[src/rtl/ps2_direction_rx.sv]
// PS/2 keyboard receiver that turns arrow/WASD-style make codes into a one-hot
// steering command and a one-cycle restart pulse on the space bar.
module ps2_direction_rx #(
    parameter int TIMEOUT_CYCLES = 50000
) (
    input  logic       clk,
    input  logic       rst,
    input  logic       KB_clk,
    input  logic       data,
    output logic [4:0] direction,
    output logic       restart,
    output logic [7:0] rx_byte,
    output logic       byte_valid,
    output logic       frame_err
);

    typedef enum logic [1:0] {
        IDLE   = 2'd0,
        DATA   = 2'd1,
        PARITY = 2'd2,
        STOP   = 2'd3
    } state_t;

    // The timeout fires on the edge where the idle counter would step onto the limit.
    localparam logic [15:0] TIMEOUT_LAST = 16'(TIMEOUT_CYCLES - 1);

    localparam logic [4:0] DIR_UP    = 5'b00010;
    localparam logic [4:0] DIR_LEFT  = 5'b00100;
    localparam logic [4:0] DIR_DOWN  = 5'b01000;
    localparam logic [4:0] DIR_RIGHT = 5'b10000;

    logic        kb_clk_s1, kb_clk_s2, kb_clk_prev;
    logic        data_s1, data_s2;
    logic        fall;
    state_t      state_q, state_d;
    logic [2:0]  bit_cnt;
    logic [7:0]  shift_q;
    logic        parity_q;
    logic        parity_good;
    logic [15:0] idle_cnt;
    logic        timeout_hit;
    logic        frame_ok, frame_bad;
    logic        ext_flag, brk_flag;
    logic [4:0]  req_dir, opp_dir;
    logic        is_space;

    always_ff @(posedge clk or posedge rst) begin
        if (rst) begin
            kb_clk_s1   <= 1'b1;
            kb_clk_s2   <= 1'b1;
            kb_clk_prev <= 1'b1;
            data_s1     <= 1'b0;
            data_s2     <= 1'b0;
        end else begin
            kb_clk_s1   <= KB_clk;
            kb_clk_s2   <= kb_clk_s1;
            kb_clk_prev <= kb_clk_s2;
            data_s1     <= data;
            data_s2     <= data_s1;
        end
    end

    assign fall        = kb_clk_prev & ~kb_clk_s2;
    assign parity_good = ^{shift_q, parity_q};
    assign timeout_hit = (state_q != IDLE) && !fall && (idle_cnt == TIMEOUT_LAST);

    always_comb begin
        state_d   = state_q;
        frame_ok  = 1'b0;
        frame_bad = 1'b0;
        if (timeout_hit) begin
            state_d = IDLE;
        end else if (fall) begin
            case (state_q)
                IDLE:    if (!data_s2) state_d = DATA;
                DATA:    if (bit_cnt == 3'd7) state_d = PARITY;
                PARITY:  state_d = STOP;
                STOP: begin
                    state_d = IDLE;
                    if (data_s2 && parity_good) frame_ok  = 1'b1;
                    else                        frame_bad = 1'b1;
                end
                default: state_d = IDLE;
            endcase
        end
    end

    always_ff @(posedge clk or posedge rst) begin
        if (rst) begin
            state_q    <= IDLE;
            bit_cnt    <= 3'd0;
            shift_q    <= 8'h00;
            parity_q   <= 1'b0;
            idle_cnt   <= 16'd0;
            rx_byte    <= 8'h00;
            byte_valid <= 1'b0;
            frame_err  <= 1'b0;
        end else begin
            state_q    <= state_d;
            byte_valid <= frame_ok;
            frame_err  <= frame_bad | timeout_hit;
            if (frame_ok) rx_byte <= shift_q;
            if (state_q == IDLE || fall || timeout_hit) idle_cnt <= 16'd0;
            else                                         idle_cnt <= idle_cnt + 16'd1;
            if (fall && !timeout_hit) begin
                case (state_q)
                    IDLE: bit_cnt <= 3'd0;
                    DATA: begin
                        shift_q <= {data_s2, shift_q[7:1]};
                        bit_cnt <= bit_cnt + 3'd1;
                    end
                    PARITY:  parity_q <= data_s2;
                    default: ;
                endcase
            end
        end
    end

    always_comb begin
        req_dir  = 5'b00000;
        is_space = 1'b0;
        case ({ext_flag, rx_byte})
            9'h01D:  req_dir  = DIR_UP;
            9'h01C:  req_dir  = DIR_LEFT;
            9'h01B:  req_dir  = DIR_DOWN;
            9'h023:  req_dir  = DIR_RIGHT;
            9'h029:  is_space = 1'b1;
            9'h175:  req_dir  = DIR_UP;
            9'h16B:  req_dir  = DIR_LEFT;
            9'h172:  req_dir  = DIR_DOWN;
            9'h174:  req_dir  = DIR_RIGHT;
            default: req_dir  = 5'b00000;
        endcase
        // Swap up<->down and left<->right to get the forbidden reversal.
        opp_dir = {req_dir[2], req_dir[1], req_dir[4], req_dir[3], 1'b0};
    end

    always_ff @(posedge clk or posedge rst) begin
        if (rst) begin
            direction <= DIR_RIGHT;
            restart   <= 1'b0;
            ext_flag  <= 1'b0;
            brk_flag  <= 1'b0;
        end else begin
            restart <= 1'b0;
            if (frame_err) begin
                ext_flag <= 1'b0;
                brk_flag <= 1'b0;
            end else if (byte_valid) begin
                if (rx_byte == 8'hE0) begin
                    ext_flag <= 1'b1;
                end else if (rx_byte == 8'hF0) begin
                    brk_flag <= 1'b1;
                end else if (brk_flag) begin
                    ext_flag <= 1'b0;
                    brk_flag <= 1'b0;
                end else begin
                    ext_flag <= 1'b0;
                    restart  <= is_space;
                    if (req_dir != 5'b00000 && direction != opp_dir) direction <= req_dir;
                end
            end
        end
    end

endmodule
[config.mk]
export PLATFORM = ihp-sg13g2
export DESIGN_NAME = ps2_direction_rx
export DESIGN_NICKNAME = d
export VERILOG_FILES = /design/src/rtl/ps2_direction_rx.sv
export SDC_FILE = /design/constraint.sdc
export NUM_CORES = 1
export LEC_CHECK = 0
export ABC_AREA = 0
export BUFFER_PORTS_ARGS = -buffer_cell sg13g2_buf_2
export CORE_UTILIZATION = 59
export CTS_CLUSTER_DIAMETER = 40
export DETAILED_ROUTE_END_ITERATION = 10
export PLACE_DENSITY = 0.82
export SLEW_MARGIN = 20
export SYNTH_ARGS = -nofsm -noshare
export SYNTH_HDL_FRONTEND = slang
export SYNTH_SLANG_ARGS = --single-unit
export TNS_END_PERCENT = 1
[constraint.sdc]
create_clock -name clk -period 1.91 [get_ports clk]
set_clock_uncertainty 0.1 [all_clocks]
set_input_delay 0.382 -clock clk [delete_from_list [all_inputs] [get_ports clk]]
set_output_delay 0.382 -clock clk [all_outputs]
set_load 0.02 [all_outputs]
[ihp-sg13g2_excerpts/config.mk]
# From ihp-sg13g2/config.mk (excerpt)
# The design's config.mk overrides what is set with ?=.
export DONT_USE_CELLS += \
sg13g2_lgcp_1 \
sg13g2_sighold \
sg13g2_slgcp_1 \
sg13g2_dfrbp_2
export CORE_MARGIN ?= 17.5
export PLACE_DENSITY ?= 0.65
export MIN_ROUTING_LAYER    ?= Metal2
export MAX_ROUTING_LAYER    ?= Metal5
[ihp-sg13g2_excerpts/tech.lef]
# From ihp-sg13g2/lef/sg13g2_tech.lef (excerpt)
LAYER Metal2
  TYPE ROUTING ;
  DIRECTION VERTICAL ;
  PITCH 0.48 ;
  WIDTH 0.20 ;
END Metal2
LAYER Metal3
  TYPE ROUTING ;
  DIRECTION HORIZONTAL ;
  PITCH 0.42 ;
  WIDTH 0.20 ;
END Metal3
LAYER Metal4
  TYPE ROUTING ;
  DIRECTION VERTICAL ;
  PITCH 0.48 ;
  WIDTH 0.20 ;
END Metal4
LAYER Metal5
  TYPE ROUTING ;
  DIRECTION HORIZONTAL ;
  PITCH 0.42 ;
  WIDTH 0.20 ;
END Metal5
# From ihp-sg13g2/lef/sg13g2_stdcell.lef (excerpt)
SITE CoreSite
  CLASS CORE ;
  SIZE 0.48 BY 3.78 ;
END CoreSite
[ihp-sg13g2_excerpts/setRC.tcl]
# From ihp-sg13g2/setRC.tcl (excerpt)
# Resistance in kohm and capacitance in pF, per um of wire. Final timing uses extracted values instead.
set_layer_rc -layer Metal2 -resistance 2.53519E-03 -capacitance 1.69121E-04
set_layer_rc -layer Metal3 -resistance 1.54329E-03 -capacitance 1.82832E-04
set_layer_rc -layer Metal4 -resistance 6.31424E-04 -capacitance 1.66454E-04
set_layer_rc -layer Metal5 -resistance 6.84051E-04 -capacitance 8.57431E-05
set_wire_rc -signal -resistance 2.07259E-03 -capacitance 1.73072E-04
set_wire_rc -clock -resistance 2.48603E-03 -capacitance 1.44812E-04
[ihp-sg13g2_excerpts/cells.lib]
/* An excerpt, not the whole library; the values are those that the flow read. It holds, for a
   selection of cell families, the type with the most instances after synthesis of run 1. It also
   covers part of the worst setup path after layout of run 1. Delay tables are given for some arcs
   of that path. Further tables are examples, with their first few index points only. Everything
   else is left out. */
/* ihp-sg13g2/lib/sg13g2_stdcell_typ_1p20V_25C.lib */
library (sg13g2_stdcell_typ_1p20V_25C) {
  delay_model : table_lookup;
  capacitive_load_unit (1,pf);
  leakage_power_unit : "1pW";
  time_unit : "1ns";
  voltage_unit : "1V";
  nom_temperature : 25;
  nom_voltage : 1.2;
  operating_conditions (sg13g2_stdcell_typ_1p20V_25C) {
    process : 1;
    temperature : 25;
    voltage : 1.2;
  }
  lu_table_template (TIMING_DELAY_7x7ds1) {
    variable_1 : input_net_transition;
    variable_2 : total_output_net_capacitance;
  }
  power_lut_template (passive_POWER_7x1ds1) {
    variable_1 : input_transition_time;
  }
  cell (sg13g2_dfrbpq_1) {
    area : 48.9888;
    cell_leakage_power : 510.516;
    pin (Q) {
      direction : "output";
      function : "IQ";
    }
    pin (CLK) {
      direction : "input";
      capacitance : 0.00276968;
      internal_power () {
        rise_power (passive_POWER_7x1ds1) {
          index_1 ("0.0186, 0.0966, 0.174");
          values ( \
            "0.0110468, 0.0106605, 0.0106869" \
          );
        }
      }
    }
    pin (D) {
      direction : "input";
      capacitance : 0.00141962;
    }
    pin (RESET_B) {
      direction : "input";
      capacitance : 0.00508666;
    }
    ff (IQ,IQN) {
      clear : "RESET_B'";
      clocked_on : "CLK";
      next_state : "D";
    }
  }
  cell (sg13g2_nor2_1) {
    area : 7.2576;
    cell_leakage_power : 82.9235;
    pin (Y) {
      direction : "output";
      function : "!(A+B)";
    }
    pin (A) {
      direction : "input";
      capacitance : 0.00304068;
    }
    pin (B) {
      direction : "input";
      capacitance : 0.00291906;
    }
  }
  cell (sg13g2_nor4_2) {
    area : 21.7728;
    pin (Y) {
      direction : "output";
      function : "!(A+B+C+D)";
      timing () {
        related_pin : "A";
        timing_sense : negative_unate;
        timing_type : combinational;
        cell_rise (TIMING_DELAY_7x7ds1) {
          index_1 ("0.0186, 0.0966, 0.174, 0.3294, 0.6408, 1.263, 2.5074");
          index_2 ("0.001, 0.0468, 0.078, 0.1296, 0.216, 0.36, 0.6");
          values ( \
            "0.111204, 0.386114, 0.570494, 0.875226, 1.38517, 2.23498, 3.65122", \
            "0.13666, 0.41212, 0.597162, 0.9026, 1.41326, 2.26325, 3.67965", \
            "0.153314, 0.431654, 0.616906, 0.92241, 1.43355, 2.28362, 3.69974", \
            "0.175937, 0.465974, 0.651832, 0.95763, 1.47227, 2.31937, 3.73643", \
            "0.202236, 0.523651, 0.715443, 1.02435, 1.53574, 2.3867, 3.80406", \
            "0.226634, 0.61119, 0.819002, 1.14323, 1.66535, 2.51877, 3.93516", \
            "0.251214, 0.738489, 0.981652, 1.3404, 1.89618, 2.77534, 4.20275" \
          );
        }
      }
    }
    pin (A) {
      direction : "input";
      capacitance : 0.00575888;
    }
    pin (B) {
      direction : "input";
      capacitance : 0.00571716;
    }
    pin (C) {
      direction : "input";
      capacitance : 0.00567206;
    }
    pin (D) {
      direction : "input";
      capacitance : 0.00553397;
    }
  }
  cell (sg13g2_o21ai_1) {
    area : 9.072;
    cell_leakage_power : 126.64;
    pin (Y) {
      direction : "output";
      function : "!((A1+A2)*B1)";
    }
    pin (A1) {
      direction : "input";
      capacitance : 0.00337155;
    }
    pin (A2) {
      direction : "input";
      capacitance : 0.0033406;
    }
    pin (B1) {
      direction : "input";
      capacitance : 0.00320963;
    }
  }
  cell (sg13g2_or2_1) {
    area : 9.072;
    pin (X) {
      direction : "output";
      function : "(A+B)";
      timing () {
        related_pin : "A";
        timing_sense : positive_unate;
        timing_type : combinational;
        cell_rise (TIMING_DELAY_7x7ds1) {
          index_1 ("0.0186, 0.0966, 0.174, 0.3294, 0.6408, 1.263, 2.5074");
          index_2 ("0.001, 0.0234, 0.039, 0.0648, 0.108, 0.18, 0.3");
          values ( \
            "0.0563667, 0.122341, 0.165774, 0.237463, 0.357008, 0.555979, 0.887581", \
            "0.0935304, 0.160028, 0.203514, 0.275138, 0.394738, 0.594669, 0.925671", \
            "0.117497, 0.184864, 0.228309, 0.299867, 0.419418, 0.618627, 0.95038", \
            "0.152188, 0.221451, 0.264793, 0.336617, 0.45612, 0.655116, 0.987167", \
            "0.198737, 0.275622, 0.318411, 0.389313, 0.508599, 0.707384, 1.03908", \
            "0.261431, 0.350174, 0.393657, 0.464476, 0.583084, 0.781821, 1.1128", \
            "0.339497, 0.449747, 0.495955, 0.566761, 0.686559, 0.884863, 1.21571" \
          );
        }
      }
    }
    pin (A) {
      direction : "input";
      capacitance : 0.00246875;
    }
    pin (B) {
      direction : "input";
      capacitance : 0.00229712;
    }
  }
}
# The excerpt's cells in the synthesized netlist of run 1
synth_cell_usage:
  columns: ["cell", "n", "total_area_um2"]
  rows:
  - ["dfrbpq_1", 52, 2547.4]
  - ["nor2_1", 21, 152.4]
  - ["o21ai_1", 20, 181.4]
  - ["or2_1", 5, 45.4]
  - ["nor4_2", 2, 43.5]
  - ["types not in the excerpt (21)", 135, 1511.3]
  - ["total", 235, 4481.5]

# Cell delays on the worst setup path of the routed design of run 1
# Extracted parasitics: loads include the wires, and delays are computed at the effective capacitance, not at the whole load.
layout_path_start:
  kind: "reg-to-reg"
  launch_clock_arrival_ns: 0.2325
layout_arcs:
  columns: ["cell", "arc", "edges", "input_wire_delay_ns", "input_transition_ns", "load_pF", "arc_delay_ns", "out_arrival_ns"]
  rows:
  - ["dfrbpq_1", "CLK->Q", "rise->rise", 0.0000, 0.0496, 0.0265, 0.2450, 0.4776]
  - ["and3_2", "B->X", "rise->rise", 0.0002, 0.1132, 0.0158, 0.1880, 0.6658]
  - ["mux2_1", "A1->X", "rise->rise", 0.0002, 0.0575, 0.0040, 0.1003, 0.7663]
  - ["nand4_1", "B->Y", "rise->fall", 0.0000, 0.0362, 0.0135, 0.1771, 0.9434]
  - ["xnor2_1", "B->Y", "fall->fall", 0.0002, 0.1880, 0.0063, 0.1500, 1.0935]
  - ["nor4_2", "A->Y", "fall->rise", 0.0000, 0.0640, 0.0214, 0.2486, 1.3421]
  - ["or2_1", "A->X", "rise->rise", 0.0003, 0.2317, 0.0098, 0.1572, 1.4996]
  - ["mux2_1", "S->X", "rise->fall", 0.0001, 0.0537, 0.0021, 0.1567, 1.6564]
layout_path_end:
  arrival_ns: 1.6564
  required_time_ns: 1.9321
  path_slack_ns: 0.2758

==> results of run 1 <==
## stage by stage
stage,cells,power (uW),utilization,setup slack (ps)
after detailed placement,260,1916,0.6522,284.7
after floorplan,235,1862,-,310.0
after CTS,273,2311,0.6733,272.8
after global placement,260,1906,0.6522,363.7
final,273,2296,0.6733,275.8
after global routing,273,2384,0.6733,145.4
## cell usage in the layout (no fill, tap or decap), types with 9 or more instances in the layout
cell type,count
nor2_1,21
buf_2,18
xnor2_1,19
inv_1,19
mux2_1,18
buf_4,9
o21ai_1,20
dfrbpq_1,52
buf_1,11
nand2_1,13
## cell families after synthesis
logic type             share of synthesized area
other                                   0.001619
multiplexers                             0.07288
AO/OA/AOI/OAI                            0.05382
buffers and inverters                    0.02632
XOR/XNOR                                 0.08745
flip-flops                                0.5684
AND/OR/NAND/NOR                           0.1895
## registers in the layout, indices dropped and copies added (netlist names), 2 cells and up
signal / count
bit_cnt: 3
shift_q: 8
state_q: 2
direction: 4
idle_cnt: 16
rx_byte: 8
## layout make-up
cell class | instances | area, um^2 | share of cell area
clock inverter | 4 | 21.77 | 0.004476
multi-input combinational | 162 | 1809 | 0.3719
clock buffer | 9 | 130.6 | 0.02686
sequential | 52 | 2547 | 0.5237
tie | 1 | 7.258 | 0.001492
inverter | 15 | 81.65 | 0.01678
timing repair buffer | 30 | 266.7 | 0.05483
## worst max-delay path: cells and delay by family (launching register included)
kind             cells  cell delay [ps]
flip-flops           1              250
XOR/XNOR             1              150
AND/OR/NAND/NOR      4              780
multiplexers         2              260
## path summary, 6_finish.rpt
kind / startpoint / endpoint / slack, ps / cells after the start
max in group asynchronous: rst / rx_byte[0]$_DFFE_PP0P_ / 910 / 4
hold reg to reg: data_s1$_DFF_PP0_ / data_s2$_DFF_PP0_ / 100 / 0
setup reg to reg: rx_byte[5]$_DFFE_PP0P_ / direction[2]$_DFFE_PP0P_ / 280 / 7
min in group asynchronous: rst / direction[3]$_DFFE_PP0P_ / 430 / 2
setup / recovery: rx_byte[5]$_DFFE_PP0P_ / direction[2]$_DFFE_PP0P_ / 280 / 7
hold / removal: data_s1$_DFF_PP0_ / data_s2$_DFF_PP0_ / 100 / 0
## power groups by stage
| stage | Sequential (uW) | Clock (uW) | Combinational, uW |
|---|---|---|---|
| after floorplan | 1660 | 0 | 203 |
| after global placement | 1680 | 0 | 230 |
| after detailed placement | 1680 | 0 | 237 |
| after CTS | 1660 | 416 | 237 |
| after global routing | 1670 | 456 | 261 |
| final | 1650 | 406 | 236 |
## per-layer routing
layer / global-route usage / vias to the layer above / routed length, um / part of all wire
Metal3: 0.08619 / 22 / 2393 / 0.42
Metal4: 0 / 0 / 85 / 0.015
Metal5: 0 / - / 0 / 0
Metal1: - / 908 / - / -
Metal2: 0.1504 / 701 / 3247 / 0.57
==> flow_metrics.py, run 1 <==
metrics = {
    "die": {
        "rows": 22,
        "initial_core_util": 0.6203,
        "io_pins": 20,
        "die-area_mm2": 0.01492,
        "die_y_um": 122.2,
        "coreArea_mm2": 0.007225,
        "die_x_um": 122.2,
        "tap_cells": 0,
    },
    "synthesis": {
        "mappedNetlistArea_mm2": 0.004482,
        "ys_seq_area_frac": 0.5684,
        "ys_seq_elements": 52,
        "syn_inst": 235,
        "yosysMostFrequentCell": "dfrbpq_1",
        "yosysTopAreaCell": "dfrbpq_1",
        "synth_cell_type_count": 26,
        "syn_avg_cell_area_um2": 19.07,
        "yosys_warnings": 1,
        "syn_nets": 239,
        "synth_ff_type": "dfrbpq_1",
        "synth_top_area_share": 0.5684,
        "synth_commonest_cells": "dfrbpq_1 (52), nor2_1 (21), o21ai_1 (20)",
        "synth_area_leaders": "dfrbpq_1 (57%), mux2_1 (7.3%), xnor2_1 (6.2%)",
    },
    "cells_and_area": {
        "final_area_mm2": 0.004864,
        "final_nets": 275,
        "area_growth_pct": 8.543,
        "drive_gt1_frac": 0.1245,
        "nFillCells": 326,
        "n_antenna_cell": 0,
    },
    "cts": {
        "cts_tree": "done",
        "post_cts_resized": 0,
        "cts_made_buffers": 9,
        "postCtsSetupBuffers": 0,
        "hold_buffers": 0,
        "clk_latency_ps": 230,
        "clock_path_buffers": 2,
        "clock-sinks": 52,
        "clock_tree.root_cell": "buf_4",
        "clkSlewWorstSetupHoldPaths_ps": 50,
        "htreeDepth": 3,
    },
    "pwr": {
        "cellInternalPower_uw": 1901,
        "pwr-share-clk": 0.177,
        "p_switching_uw": 395.7,
        "ir_drop_v": 0.003926,
        "power_density_mw_per_mm2": 472.1,
        "swShare": 0.1723,
        "leakage_uw": 0.1766,
        "p_comb_frac": 0.103,
        "pwr-share-seq": 0.721,
    },
    "setup_path": {
        "arrival_ps": 1660,
        "cp_max_fo": 6,
        "crit_slowest_cell": "dfrbpq_1",
        "crit_type": "reg2reg",
        "slowest_delay_ps": 250,
        "critPathMostFrequentCell": "mux2_1",
        "start_kind": "register",
        "crit_chain": "and3_2, mux2_1, nand4_1, xnor2_1, nor4_2, or2_1, mux2_1",
        "endpoint_kind": "register",
        "worstPathRequired_ps": 1930,
    },
    "drt": {
        "wl_um": 5726,
        "drt_iter0_markers": 77,
        "drc": 0,
        "dr_total_vias": 1631,
        "wl_per_cell_um": 20.97,
        "drt.antenna.violating_nets": 0,
        "via_per_inst": 5.974,
        "dr.pass1.iters": 4,
    },
    "global_route": {
        "antenna_found_initial": 0,
        "grt_max_degree": 9,
        "grt_pass1_vias": 1663,
        "overflow": 0,
        "grt_pass1_wl_um": 9403,
        "grt.total_usage": 0.05727,
    },
    "sta": {
        "timing.final.crit_share": 0.8556,
        "hold-worst-slack_ps": 96.78,
        "rsz0062_at_grt": "no",
        "max_freq_mhz": 611.9,
        "slew_headroom": 0.9059,
        "drv_slew": 0,
        "tns_ps": 0,
        "tightest_slew_ps": 236.0,
        "finalHoldViolations": 0,
        "setup_viol": 0,
        "drv_fanout": 0,
        "finalCriticalPeriod_ps": 1634,
    },
    "place": {
        "dpl-instance-area_mm2": 0.004712,
        "gp_congestion": 0.4681,
        "io_buffer_count": 18,
        "place_hpwl_um": 4345,
    },
    "outcome": {
        "status": "finished clean",
    },
    "hold_path": {
        "hp-class": "reg2reg",
    },
    "run": {
        "drv_cap": 0,
    },
}
(Power assumes the default switching activity.)
==> run 2: changes to the inputs <==
Settings changed: CAP_MARGIN from default to 20, CTS_BUF_LIST from default to sg13g2_buf_16.
==> flow_metrics.py, run 2 (same netlist as run 1, synthesis figures left out) <==
metrics = {
    "outcome": {
        "status": "finished clean",
    },
    "die": {
        "io_pins": 20,
        "die_x_um": 122.2,
        "initial_core_util": 0.6203,
        "die_y_um": 122.2,
        "rows": 22,
        "tap_cells": 0,
        "coreArea_mm2": 0.007225,
        "die-area_mm2": 0.01492,
    },
    "place": {
        "place_hpwl_um": 4345,
        "dpl-instance-area_mm2": 0.004712,
        "place_ws_ps": 284.7,
        "gp_congestion": 0.4681,
        "placedCellCount": 260,
        "io_buffer_count": 18,
    },
    "pwr": {
        "ir_drop_v": 0.003948,
        "power_density_mw_per_mm2": 564.4,
        "leakage_uw": 0.1671,
    },
    "sta": {
        "finalHoldViolations": 0,
        "hold-worst-slack_ps": 90.34,
        "tightest_slew_ps": 240.8,
        "max_freq_mhz": 606.6,
        "timing.final.crit_share": 0.8631,
        "timing.final.ws_setup_ps": 261.5,
        "tns_ps": 0,
        "rsz0062_at_grt": "no",
        "drv_fanout": 0,
        "setup_viol": 0,
        "slew_headroom": 0.9039,
        "drv_slew": 0,
        "finalCriticalPeriod_ps": 1648,
    },
    "cts": {
        "clkSlewWorstSetupHoldPaths_ps": 20,
        "clock-sinks": 52,
        "clk_latency_ps": 160,
        "post_cts_resized": 0,
        "clock_path_buffers": 2,
        "cts_tree": "done",
        "cts_made_buffers": 9,
        "postCtsSetupBuffers": 0,
        "htreeDepth": 3,
        "hold_buffers": 0,
        "clock_tree.root_cell": "buf_16",
    },
    "setup_path": {
        "r2r-end": "direction[2]$_DFFE_PP0P_",
        "cp_max_fo": 6,
        "reg2regPathDepth": 7,
        "arrival_ps": 1590,
        "start_kind": "register",
        "worstPathRequired_ps": 1850,
        "endpoint_kind": "register",
        "r2r_start": "rx_byte[6]$_DFFE_PP0P_",
        "regToRegSetupSlack_ps": 260,
        "crit_type": "reg2reg",
    },
    "cells_and_area": {
        "final_common_cell": "dfrbpq_1",
        "mostFrequentLayoutCells": "dfrbpq_1 (52), nor2_1 (21), o21ai_1 (20)",
        "drive_gt1_frac": 0.1245,
        "final_cells": 273,
        "final_area_mm2": 0.005142,
        "nFillCells": 313,
        "n_antenna_cell": 0,
        "final_nets": 275,
        "regMostFlops": "idle_cnt",
        "area_growth_pct": 14.74,
        "largest_reg_flops": 16,
        "top_regs": "idle_cnt: 16 flops, rx_byte: 8 flops, shift_q: 8 flops",
    },
    "global_route": {
        "grt_max_degree": 9,
        "grt_pass1_vias": 1678,
        "grt.total_usage": 0.05986,
        "overflow": 0,
        "antenna_found_initial": 0,
        "grt_pass1_wl_um": 9741,
    },
    "drt": {
        "wl_metal2_um": 3363,
        "wl_metal4_um": 143,
        "drt_iter0_markers": 95,
        "wl_metal3_um": 2425,
        "dr.pass1.iters": 4,
        "drt.antenna.violating_nets": 0,
        "wl_um": 5956,
        "dr_total_vias": 1650,
        "drc": 0,
        "via_per_inst": 6.044,
        "wl_per_cell_um": 21.82,
    },
    "run": {
        "drv_cap": 0,
    },
    "hold_path": {
        "worstHoldStart": "data_s1$_DFF_PP0_",
        "hp-class": "reg2reg",
        "whs_path_depth": 0,
        "holdPathEnd": "data_s2$_DFF_PP0_",
    },
}
## run 2: cell count changes in the layout (fill, tap and decap cells not counted)
cell,previous run,this run
buf_16,0,9
buf_4,9,0
## run 2: metrics by stage
step | total power, uW | utilization
2_1_floorplan | 1862 | -
3_3_place_gp | 1906 | 0.6522
3_5_place_dp | 1916 | 0.6522
4_1_cts | 2928 | 0.7117
5_1_grt | 3008 | 0.7117
6_report | 2902 | 0.7117
## run 2: worst max-delay path by stage
stage                           start                        to  slack [ps]  cells after the start
3_3_place_gp   rx_byte[5]$_DFFE_PP0P_  direction[2]$_DFFE_PP0P_         360                      7
5_1_grt        rx_byte[5]$_DFFE_PP0P_  direction[2]$_DFFE_PP0P_         140                      7
4_1_cts        rx_byte[5]$_DFFE_PP0P_  direction[2]$_DFFE_PP0P_         270                      7
2_1_floorplan                     rst    bit_cnt[0]$_DFFE_PP0P_         310                      1
3_5_place_dp   rx_byte[5]$_DFFE_PP0P_  direction[2]$_DFFE_PP0P_         280                      7
6_report       rx_byte[6]$_DFFE_PP0P_  direction[2]$_DFFE_PP0P_         260                      7
## run 2: critical path: stages, from the launching register on
cell      delay (ps)
dfrbpq_1         240
and3_2           190
mux2_1           100
nand4_1          180
xnor2_1          150
nor4_2           250
or2_1            160
mux2_1           160
## run 2: area by class of cell
| cell class | count | area (um^2) | area share |
|---|---|---|---|
| tie | 1 | 7.258 | 0.001411 |
| timing repair buffer | 30 | 266.7 | 0.05187 |
| inverter | 15 | 81.65 | 0.01588 |
| clock inverter | 4 | 21.77 | 0.004234 |
| clock buffer | 9 | 408.2 | 0.07939 |
| sequential | 52 | 2547 | 0.4954 |
| multi-input combinational | 162 | 1809 | 0.3518 |
## run 2: layer usage
| metal | track usage | share of wire | vias up |
|---|---|---|---|
| Metal5 | 0 | 0.0039 | - |
| Metal4 | 0 | 0.024 | 2 |
| Metal2 | 0.1539 | 0.56 | 715 |
| Metal1 | - | - | 908 |
| Metal3 | 0.09262 | 0.41 | 25 |
## run 2: power by group
part           total (uW)  switching (uW)  internal [uW]
clock                 994             303            691
sequential           1670            63.4           1600
combinational         241             115            126
total                2900             481           2420
==> run 3: changes to the inputs <==
Settings changed: ABC_AREA 0 to 1, PLACE_DENSITY 0.82 to 0.81.
==> flow_metrics.py, run 3 <==
metrics = {
    "outcome": {
        "status": "finished clean",
    },
    "synthesis": {
        "mappedNetlistArea_mm2": 0.004616,
        "synth_area_leaders": "dfrbpq_1 (55%), nand2_1 (8.3%), inv_1 (5.8%)",
        "yosys_warnings": 1,
        "syn_inst": 304,
        "yosysMostFrequentCell": "nand2_1",
        "syn_nets": 308,
        "synth_top_area_share": 0.5519,
        "syn_avg_cell_area_um2": 15.18,
        "ys_seq_area_frac": 0.5519,
        "synth_commonest_cells": "nand2_1 (53), dfrbpq_1 (52), inv_1 (49)",
        "synth_cell_type_count": 23,
        "synth_ff_type": "dfrbpq_1",
        "ys_seq_elements": 52,
        "yosysTopAreaCell": "dfrbpq_1",
    },
    "place": {
        "gp_congestion": 0.4588,
        "place_hpwl_um": 5063,
        "placedCellCount": 330,
        "io_buffer_count": 18,
    },
    "cells_and_area": {
        "mostFrequentLayoutCells": "inv_1 (53), nand2_1 (53), dfrbpq_1 (52)",
        "regMostFlops": "idle_cnt",
        "area_growth_pct": 14.15,
        "final_core_util": 0.6900,
        "drive_gt1_frac": 0.1020,
        "final_cells": 343,
        "top_regs": "idle_cnt: 16 flops, rx_byte: 8 flops, shift_q: 8 flops",
        "nFillCells": 362,
        "final_nets": 345,
        "register_area_mm2": 0.002547,
        "multi_input_area_mm2": 0.001764,
        "n_antenna_cell": 0,
        "largest_reg_flops": 16,
    },
    "cts": {
        "htreeDepth": 3,
        "clock-sinks": 52,
        "cts_made_buffers": 9,
        "clock_path_buffers": 2,
        "clk_latency_ps": 160,
        "post_cts_resized": 0,
        "clock_tree.root_cell": "buf_16",
        "hold_buffers": 0,
        "postCtsSetupBuffers": 0,
        "cts_tree": "done",
        "clkSlewWorstSetupHoldPaths_ps": 20,
    },
    "run": {
        "drv_cap": 0,
    },
    "sta": {
        "tns_ps": 0,
        "timing.final.crit_share": 0.8345,
        "max_freq_mhz": 627.4,
        "drv_fanout": 0,
        "tightest_slew_ps": 264.7,
        "drv_slew": 0,
        "rsz0062_at_grt": "no",
        "finalCriticalPeriod_ps": 1594,
        "finalHoldViolations": 0,
        "setup_viol": 0,
        "slew_headroom": 0.8945,
    },
    "setup_path": {
        "worstPathRequired_ps": 1850,
        "endpoint_kind": "register",
        "r2r-end": "direction[1]$_DFFE_PP0P_",
        "r2r_start": "rx_byte[4]$_DFFE_PP0P_",
        "regToRegSetupSlack_ps": 320,
        "cp_max_fo": 7,
        "crit_type": "reg2reg",
        "start_kind": "register",
        "reg2regPathDepth": 10,
        "arrival_ps": 1530,
    },
    "die": {
        "rows": 23,
        "die_y_um": 123.5,
        "coreArea_mm2": 0.007637,
        "io_pins": 20,
        "initial_core_util": 0.6044,
        "die-area_mm2": 0.01524,
        "tap_cells": 0,
        "die_x_um": 123.5,
    },
    "drt": {
        "dr.pass1.iters": 4,
        "drt_iter0_markers": 113,
        "wl_per_cell_um": 19.75,
        "dr_total_vias": 2040,
        "via_per_inst": 5.948,
        "drt.antenna.violating_nets": 0,
        "wl_um": 6774,
        "drc": 0,
    },
    "pwr": {
        "power_density_mw_per_mm2": 662.9,
        "leakage_uw": 0.1769,
        "power_uw": 3493,
        "ir_drop_v": 0.004630,
    },
    "global_route": {
        "antenna_found_initial": 0,
        "grt_pass1_wl_um": 11560,
        "grt_max_degree": 9,
        "grt.total_usage": 0.06497,
        "overflow": 0,
        "grt_pass1_vias": 2029,
    },
    "hold_path": {
        "holdPathEnd": "data_s2$_DFF_PP0_",
        "worstHoldStart": "data_s1$_DFF_PP0_",
        "hp-class": "reg2reg",
        "whs_path_depth": 0,
    },
}
-- run 3: worst max path at each step --
stage,from,endpoint
after floorplan,rst,bit_cnt[0]$_DFFE_PP0P_
after global placement,rx_byte[4]$_DFFE_PP0P_,direction[3]$_DFFE_PP0P_
after detailed placement,rx_byte[5]$_DFFE_PP0P_,direction[1]$_DFFE_PP0P_
after CTS,rx_byte[5]$_DFFE_PP0P_,direction[1]$_DFFE_PP0P_
after global routing,rx_byte[4]$_DFFE_PP0P_,direction[3]$_DFFE_PP0P_
final,rx_byte[4]$_DFFE_PP0P_,direction[1]$_DFFE_PP0P_
-- run 3: logic make-up (layout without fill, tap and decap cells) --
| family | count (synthesis) | count (layout) | share of synthesized area |
|---|---|---|---|
| AND/OR/NAND/NOR | 150 | 150 | 0.2740 |
| buffers and inverters | 53 | 92 | 0.06447 |
| flip-flops | 52 | 52 | 0.5519 |
| AO/OA/AOI/OAI | 37 | 37 | 0.07349 |
| XOR/XNOR | 11 | 11 | 0.03459 |
| other | 1 | 1 | 0.001572 |
-- run 3: critical path, stage by stage (launching register included) --
cell and delay [ps]:
dfrbpq_1 240, nand2_1 100, nor3_1 220, nand2_1 90, nand2_1 50, nand3_1 160
xor2_1 110, nand3_1 180, nand2_1 120, nand2_1 70, nand2_1 40
-- run 3: final cells by class --
type / instances / share of cell area
flip-flops and latches: 52 / 0.4835
multi-input cells: 198 / 0.3347
clock buffers: 9 / 0.07748
inverters: 49 / 0.05062
repair buffers: 30 / 0.04821
clock inverters: 4 / 0.004132
tie cells: 1 / 0.001377
-- run 3: power breakdown --
group          total, uW  switching (uW)  internal [uW]
logic                575             359            215
clock network       1000             310            691
registers           1920             132           1790
total               3490             801           2690
-- run 3: metal layers --
metal | vias to the layer above | wire length [um] | track usage
Metal2 | 894 | 3783 | 0.1841
Metal4 | 0 | 258 | 0
Metal5 | - | 0 | 0
Metal3 | 52 | 2733 | 0.08861
Metal1 | 1094 | - | -
-- run 3: through the flow --
| step | hold WS [ps] | cell area (um^2) | worst slack, ps |
|---|---|---|---|
| CTS | 94.60 | 5269 | 320.5 |
| finish | 91.70 | 5269 | 316.1 |
| detailed placement | 86.61 | 4839 | 330.8 |
| floorplan | 83.58 | 4616 | 310.0 |
| global route | 96.59 | 5269 | 128.7 |
| global placement | 86.23 | 4839 | 364.0 |
